--- src/rtl/half_adder_pkg.sv ---
// Shared constants for the half-adder slice: default and maximum lane counts.
package half_adder_pkg;

    localparam int unsigned HA_DEFAULT_WIDTH = 1;
    localparam int unsigned HA_MAX_WIDTH     = 64;

endpackage

--- src/rtl/half_adder_if.sv ---
// Operand/result bundle for half_adder; master drives operands, slave returns results.
interface half_adder_if
    import half_adder_pkg::*;
#(
    parameter int unsigned WIDTH = HA_DEFAULT_WIDTH
);

    logic [WIDTH-1:0] a;
    logic [WIDTH-1:0] b;
    logic             in_valid;
    logic [WIDTH-1:0] sum;
    logic [WIDTH-1:0] carry;
    logic [WIDTH-1:0] sum_q;
    logic [WIDTH-1:0] carry_q;
    logic             out_valid;

    modport master (
        output a, b, in_valid,
        input  sum, carry, sum_q, carry_q, out_valid
    );

    modport slave (
        input  a, b, in_valid,
        output sum, carry, sum_q, carry_q, out_valid
    );

endinterface

--- src/rtl/ha_cell.sv ---
// Single-bit combinational half adder.
module ha_cell (
    input  logic a,
    input  logic b,
    output logic sum,
    output logic carry
);

    assign sum   = a ^ b;
    assign carry = a & b;

endmodule

--- src/rtl/half_adder.sv ---
// WIDTH independent half-adder lanes with combinational results and an optional
// in_valid-qualified register stage.
module half_adder
    import half_adder_pkg::*;
#(
    parameter int unsigned WIDTH   = HA_DEFAULT_WIDTH,
    parameter bit          REG_OUT = 1'b1
) (
    input logic          clk,
    input logic          rst,
    half_adder_if.slave  bus
);

    if (WIDTH == 0 || WIDTH > HA_MAX_WIDTH) begin : g_bad_width
        $error("half_adder: WIDTH %0d outside 1..%0d", WIDTH, HA_MAX_WIDTH);
    end

    logic [WIDTH-1:0] sum_w;
    logic [WIDTH-1:0] carry_w;

    for (genvar i = 0; i < WIDTH; i++) begin : g_lane
        ha_cell u_cell (
            .a     (bus.a[i]),
            .b     (bus.b[i]),
            .sum   (sum_w[i]),
            .carry (carry_w[i])
        );
    end

    assign bus.sum   = sum_w;
    assign bus.carry = carry_w;

    if (REG_OUT) begin : g_reg
        logic [WIDTH-1:0] sum_d, sum_q;
        logic [WIDTH-1:0] carry_d, carry_q;
        logic             valid_q;

        // Results hold when no operand is offered.
        always_comb begin
            sum_d   = sum_q;
            carry_d = carry_q;
            if (bus.in_valid) begin
                sum_d   = sum_w;
                carry_d = carry_w;
            end
        end

        always_ff @(posedge clk or posedge rst) begin
            if (rst) begin
                sum_q   <= '0;
                carry_q <= '0;
                valid_q <= 1'b0;
            end else begin
                sum_q   <= sum_d;
                carry_q <= carry_d;
                valid_q <= bus.in_valid;
            end
        end

        assign bus.sum_q     = sum_q;
        assign bus.carry_q   = carry_q;
        assign bus.out_valid = valid_q;
    end else begin : g_noreg
        logic unused_clk_rst;
        assign unused_clk_rst = clk ^ rst;

        assign bus.sum_q     = '0;
        assign bus.carry_q   = '0;
        assign bus.out_valid = 1'b0;
    end

endmodule

--- src/flat_wrapper.sv ---
// flat-port wrapper written by rule: the top's interface ports become plain ports
module half_adder_flat import half_adder_pkg::*;
#(
    parameter int unsigned WIDTH   = HA_DEFAULT_WIDTH,
    parameter bit          REG_OUT = 1'b1
)
  (clk, rst, bus_a, bus_b, bus_in_valid, bus_sum, bus_carry, bus_sum_q, bus_carry_q, bus_out_valid);
  half_adder_if #(.WIDTH(WIDTH)) bus_i ();
  input logic clk;
  input logic rst;
  input wire logic [$bits(bus_i.a)-1:0] bus_a;
  input wire logic [$bits(bus_i.b)-1:0] bus_b;
  input wire logic [$bits(bus_i.in_valid)-1:0] bus_in_valid;
  output wire logic [$bits(bus_i.sum)-1:0] bus_sum;
  output wire logic [$bits(bus_i.carry)-1:0] bus_carry;
  output wire logic [$bits(bus_i.sum_q)-1:0] bus_sum_q;
  output wire logic [$bits(bus_i.carry_q)-1:0] bus_carry_q;
  output wire logic [$bits(bus_i.out_valid)-1:0] bus_out_valid;
  assign bus_i.a = bus_a;
  assign bus_i.b = bus_b;
  assign bus_i.in_valid = bus_in_valid;
  assign bus_sum = bus_i.sum;
  assign bus_carry = bus_i.carry;
  assign bus_sum_q = bus_i.sum_q;
  assign bus_carry_q = bus_i.carry_q;
  assign bus_out_valid = bus_i.out_valid;
  half_adder #(.WIDTH(WIDTH), .REG_OUT(REG_OUT)) u_core (.clk(clk), .rst(rst), .bus(bus_i));
endmodule
--- config.mk ---
export PLATFORM = asap7
export DESIGN_NAME = half_adder_flat
export DESIGN_NICKNAME = d
export VERILOG_FILES = /design/src/rtl/half_adder_pkg.sv /design/src/rtl/half_adder_if.sv /design/src/rtl/ha_cell.sv /design/src/rtl/half_adder.sv /design/src/flat_wrapper.sv
export SDC_FILE = /design/constraint.sdc
export NUM_CORES = 1
export LEC_CHECK = 0
export BUFFER_PORTS_ARGS = -buffer_cell BUFx2_ASAP7_75t_R
export CAP_MARGIN = 20
export CORE_AREA = 2 2 6.1 6.3
export CORNER = WC
export DETAILED_ROUTE_END_ITERATION = 8
export DIE_AREA = 0 0 8.1 8.3
export SKIP_CTS_REPAIR_TIMING = 1
export SLEW_MARGIN = 5
export SYNTH_ARGS = -nofsm -noshare
export SYNTH_HDL_FRONTEND = slang
export SYNTH_SLANG_ARGS = --single-unit
--- constraint.sdc ---
# times in ps, capacitances in fF
create_clock -name clk -period 470 [get_ports clk]
set_clock_uncertainty 10 [all_clocks]
set_input_delay 117.5 -clock clk [delete_from_list [all_inputs] [get_ports clk]]
set_output_delay 117.5 -clock clk [all_outputs]
set_load 1 [all_outputs]
==> results.toml, run 1 <==
[synth]
synthesis.area_um2 = 2.012
synth_register_bits = 3
ys_seq_area_frac = 0.5652
syn_inst = 15
synth.cells.most_frequent = "5 x INVx1, 3 x DFFASRHQNx1"
yosysWarningCount = 1
post_synth.cell_area_avg_um2 = 0.1341
yosys-top-cells-area = "DFFASRHQNx1 57%, INVx1 11%, XOR2x2 8.0%"
synthArstFlopShare = 1.000
synth_ff_type = "DFFASRHQNx1"
yosys.area.top_type = "DFFASRHQNx1"
netlist.area_leader.share = 0.5652
yosys.cell_count.top_type = "INVx1"
netlist-cell-type-count = 9

[layout]
layoutNonFillerInstCount = 60
nets = 36
final_layout_size_suffix_gt1_frac = 0.5333
num_antenna_cells = 0
syn_to_final_growth_pct = 94.93
fillCellCount = 85

[clock_network]
cts_num_sinks = 3
clk_transition_reported_paths_ps = 14
cts-htree-levels = 1
cts_tree = "done"
clock_tree.buffer_depth = 2
clk_latency_ps = 49
clock_root_cell = "BUFx2"
numCtsBuffers = 3

[global_route]
grt_most_used_layer = "M4"
first_global_vias = 173
gr-usage-all-layers = 0.01138
m3_usage = 0.01068
grt.m4_usage = 0.02639
grt_max_degree = 4
global_route.usage.m2 = 0.01398
grt_first_pass_wirelength_um = 76
grt-ovfl-total = 0

[placed_design]
placement.io_buffers = 9
dpl.cell_count = 56
routabilityCongestion = 0.4876
dp_hpwl_um = 45.60

[floorplanning]
fp.coreArea_um2 = 16.18
core.rowCount = 15
design.portCount = 10
die_area_um2 = 67.23
die_height_um = 8.300
dieWidth_um = 8.100
starting_density_of_the_core = 0.1243

[worst_setup_path]
cp_launch_type = "input port"
regToRegSetupSlack_ps = 279
cp.arrival_ps = 226
crit-reg2reg-launch = "u_core.bus.sum_q"
worstPathMaxFanout = 3
startpoint = "bus_b"
reg_to_reg_critical_path_endpoint = "u_core.bus.sum_q"
critPathKind = "input port to primary output"
critical_path_required_ps = 343
cp-endpoint = "bus_sum"
crit_path_end_kind = "primary output"
r2r.worst_path.cells = 2

[sta]
maxClockFrequency_ghz = 2.829
finalHoldViolCount = 0
setup-violations-final = 0
rsz0062_at_grt = "no"
slew_viol_final = 0
worst_pin_slew_ps = 46.87
setup_tns_ps = 0
post-route-min-period_ps = 353.4
final.period_utilization = 0.7520
slew_headroom = 0.8535

[drt]
route.layer.m2.wl_um = 17
routed_wirelength_um = 49
first_pass_iteration_count_of_the_detailed_router = 1
detail_route.vias_per_cell = 2.600
m3_wirelength_um = 11
drcViolationCount = 0
initial_drt_markers = 0
total_via_count_in_the_routed_design = 156
postRouteAntennaNets = 0
wl_m4_um = 19
avgRoutedWirePerCell_um = 0.8167

[outcome]
status = "finished clean"

[worst_hold_path]
timing.hold.worst.class = "input port to register"
worst_hold_path.num_cells = 1

[pwr]
peakVddDrop_uv = 584.8
p_leak_uw = 0.02946
power.density_nw_per_um2 = 4685

[flow_run]
drv_cap = 0
## cells by family after synthesis
family,share of synthesized area
simple gates,0.1304
flops,0.5652
other cells,0.02174
compound gates,0.09420
xor+xnor,0.07971
buf+inv,0.1087
## where the power goes
part	internal, µW	switching [µW]
combinational	1.85	1.46
sequential	5.28	0.231
clock	6.60	2.93
total	13.7	4.62
## cells in the final DEF (no fill, tap or decap)
| master | n |
|---|---|
| INVx1 | 5 |
| XOR2x2 | 1 |
| NAND2x1 | 1 |
| DFFASRHQNx1 | 3 |
| TIEHIx1 | 3 |
| AO21x1 | 1 |
| OA21x2 | 1 |
| AND2x2 | 1 |
| BUFx2 | 13 |
| AND3x1 | 1 |
## worst min-delay path by stage
stage	start	endpoint
finish	bus_in_valid	u_core.bus.out_valid
detailed placement	u_core.bus.sum_q	u_core.bus.sum_q
global route	bus_in_valid	u_core.bus.out_valid
floorplan	u_core.bus.sum_q	u_core.bus.sum_q
global placement	u_core.bus.sum_q	u_core.bus.sum_q
CTS	bus_in_valid	u_core.bus.out_valid
## sequential cells by signal, indices dropped and copies added (netlist names)
| name | cells |
|---|---|
| u_core.bus.out_valid | 1 |
| u_core.bus.carry_q | 1 |
| u_core.bus.sum_q | 1 |
## through the flow
stage                     hold WS, ps  area, µm²    util  worst slack [ps]  total power [µW]
after floorplan                 86.36      2.100       -             178.2             7.308
after global placement          90.86      3.630  0.2243             116.1             8.989
after detailed placement        91.25      3.630  0.2243             115.6             9.029
after CTS                       63.96      3.922  0.2423             115.5             18.70
after global routing            62.97      3.922  0.2423             113.2             19.12
final                           64.82      3.922  0.2423             116.6             18.38
## metal layers
metal | vias up | part of all wire
M7 | - | 0
M6 | 0 | 0
M5 | 0 | 0.020
M4 | 2 | 0.39
M3 | 20 | 0.22
M2 | 65 | 0.35
M1 | 69 | -
## area by class of cell
cell class / instances / area (µm²) / share of cell area
clock buffers: 4 / 0.2916 / 0.07435
inverters: 5 / 0.2187 / 0.05576
multi-input cells: 6 / 0.6124 / 0.1561
flip-flops and latches: 3 / 1.137 / 0.2900
well taps: 30 / 0.8748 / 0.2230
tie cells: 3 / 0.1312 / 0.03346
repair buffers: 9 / 0.6561 / 0.1673
## worst max-delay path, stage by stage
cell	delay [ps]
BUFx2	28
XOR2x2	51
BUFx2	29
No activity file was read; power rests on OpenSTA's default activity.
==> run 2, diff against run 1 <==
==> constraint.sdc (replaced) <==
# times in ps, capacitances in fF
create_clock -name clk -period 350 [get_ports clk]
set_clock_uncertainty 10 [all_clocks]
set_input_delay 87.5 -clock clk [delete_from_list [all_inputs] [get_ports clk]]
set_output_delay 87.5 -clock clk [all_outputs]
set_load 1 [all_outputs]
==> run 2 against run 1 <==
- non-clock buffer count stayed put
- sequential power rose by 34%
- worst hold slack worse by 29 ps
- die area did not move
- register-to-register slack got worse by 120 ps
- total power is 34% higher
- cell area unchanged
- sequential share of layout area unchanged
- clock power rose by 33%
- critical path type unchanged
==> results.toml, run 2 (synthesis results as in run 1) <==
[pwr]
p_leak_uw = 0.02946
power.density_nw_per_um2 = 6273
peakVddDrop_uv = 932.0

[floorplanning]
die_area_um2 = 67.23
fp.coreArea_um2 = 16.18
design.portCount = 10
core.rowCount = 15
dieWidth_um = 8.100
starting_density_of_the_core = 0.1243
die_height_um = 8.300

[drt]
first_pass_iteration_count_of_the_detailed_router = 1
routed_wirelength_um = 49
initial_drt_markers = 0
route.layer.m2.wl_um = 21
drcViolationCount = 0
avgRoutedWirePerCell_um = 0.8167
wl_m4_um = 16
total_via_count_in_the_routed_design = 165
detail_route.vias_per_cell = 2.750
m3_wirelength_um = 11
postRouteAntennaNets = 0

[sta]
setup_tns_ps = 0
worst_hold_slack_ps = 35.53
setup-violations-final = 0
slew_viol_final = 0
worst_slack_ps = 55.43
post-route-min-period_ps = 294.6
worst_pin_slew_ps = 47.41
slew_headroom = 0.8518
final.period_utilization = 0.8416
rsz0062_at_grt = "no"
finalHoldViolCount = 0
maxClockFrequency_ghz = 3.395

[clock_network]
cts_num_sinks = 3
clock_root_cell = "BUFx2"
numCtsBuffers = 3
clk_latency_ps = 49
cts_tree = "done"
clk_transition_reported_paths_ps = 14
clock_tree.buffer_depth = 2
cts-htree-levels = 1

[placed_design]
routabilityCongestion = 0.4948
dpl_worst_slack_ps = 55.32
placement.io_buffers = 9
dp_hpwl_um = 44.70

[outcome]
status = "finished clean"

[layout]
num_antenna_cells = 0
final_common_cell = "BUFx2"
syn_to_final_growth_pct = 94.93
final_layout_size_suffix_gt1_frac = 0.5333
layout_common_cells = "13 x BUFx2, 5 x INVx1, 3 x DFFASRHQNx1, 3 x TIEHIx1"
nets = 36
fillCellCount = 86
postLayoutCoreUtil = 0.2423

[worst_setup_path]
regToRegSetupSlack_ps = 159
cp_launch_type = "input port"
critPathKind = "input port to primary output"
crit_path_end_kind = "primary output"
cp.arrival_ps = 197
critical_path_required_ps = 253
worstPathMaxFanout = 3

[flow_run]
drv_cap = 0

[global_route]
grt_first_pass_wirelength_um = 78
gr-usage-all-layers = 0.01096
first_global_vias = 166
grt-ovfl-total = 0
grt_max_degree = 4

[worst_hold_path]
timing.hold.worst.class = "input port to register"
## run 2: final timing paths
path	start	end	depth (start not counted)
worst min register to register	u_core.bus.sum_q	u_core.bus.sum_q	2
max in group asynchronous	rst	u_core.bus.carry_q	2
min in group asynchronous	rst	u_core.bus.out_valid	2
worst max register to register	u_core.bus.sum_q	u_core.bus.sum_q	2
worst max-delay path	bus_b	bus_sum	3
worst min-delay path	bus_in_valid	u_core.bus.out_valid	1
## run 2: stage by stage
stage | std cells | instance area (µm²) | total power [µW]
after floorplan | 17 | 2.100 | 9.809
after global placement | 56 | 3.630 | 12.06
after detailed placement | 56 | 3.630 | 12.11
after CTS | 60 | 3.922 | 25.00
after global routing | 60 | 3.922 | 25.86
final | 60 | 3.922 | 24.60
## run 2: worst max-delay path: stages
cell    delay [ps]
BUFx2           28
XOR2x2          52
BUFx2           29
## run 2: layout make-up
class	instances	area (µm²)	share of cell area
Sequential cell	3	1.137	0.2900
Inverter	5	0.2187	0.05576
Timing Repair Buffer	9	0.6561	0.1673
Tap cell	30	0.8748	0.2230
Tie cell	3	0.1312	0.03346
Clock buffer	4	0.2916	0.07435
Multi-Input combinational cell	6	0.6124	0.1561
## run 2: layer usage
layer | up-vias | global-route usage | share of wire
M7 | - | 0 | 0
M6 | 0 | 0 | 0
M5 | 0 | 0.007467 | 0
M4 | 2 | 0.02460 | 0.33
M3 | 18 | 0.009749 | 0.22
M2 | 76 | 0.01605 | 0.43
M1 | 69 | - | -
## run 2: where the power goes
part | total (µW) | internal [µW] | switching (µW)
logic | 4.48 | 2.48 | 1.98
registers | 7.41 | 7.09 | 0.314
clock network | 12.7 | 8.85 | 3.85
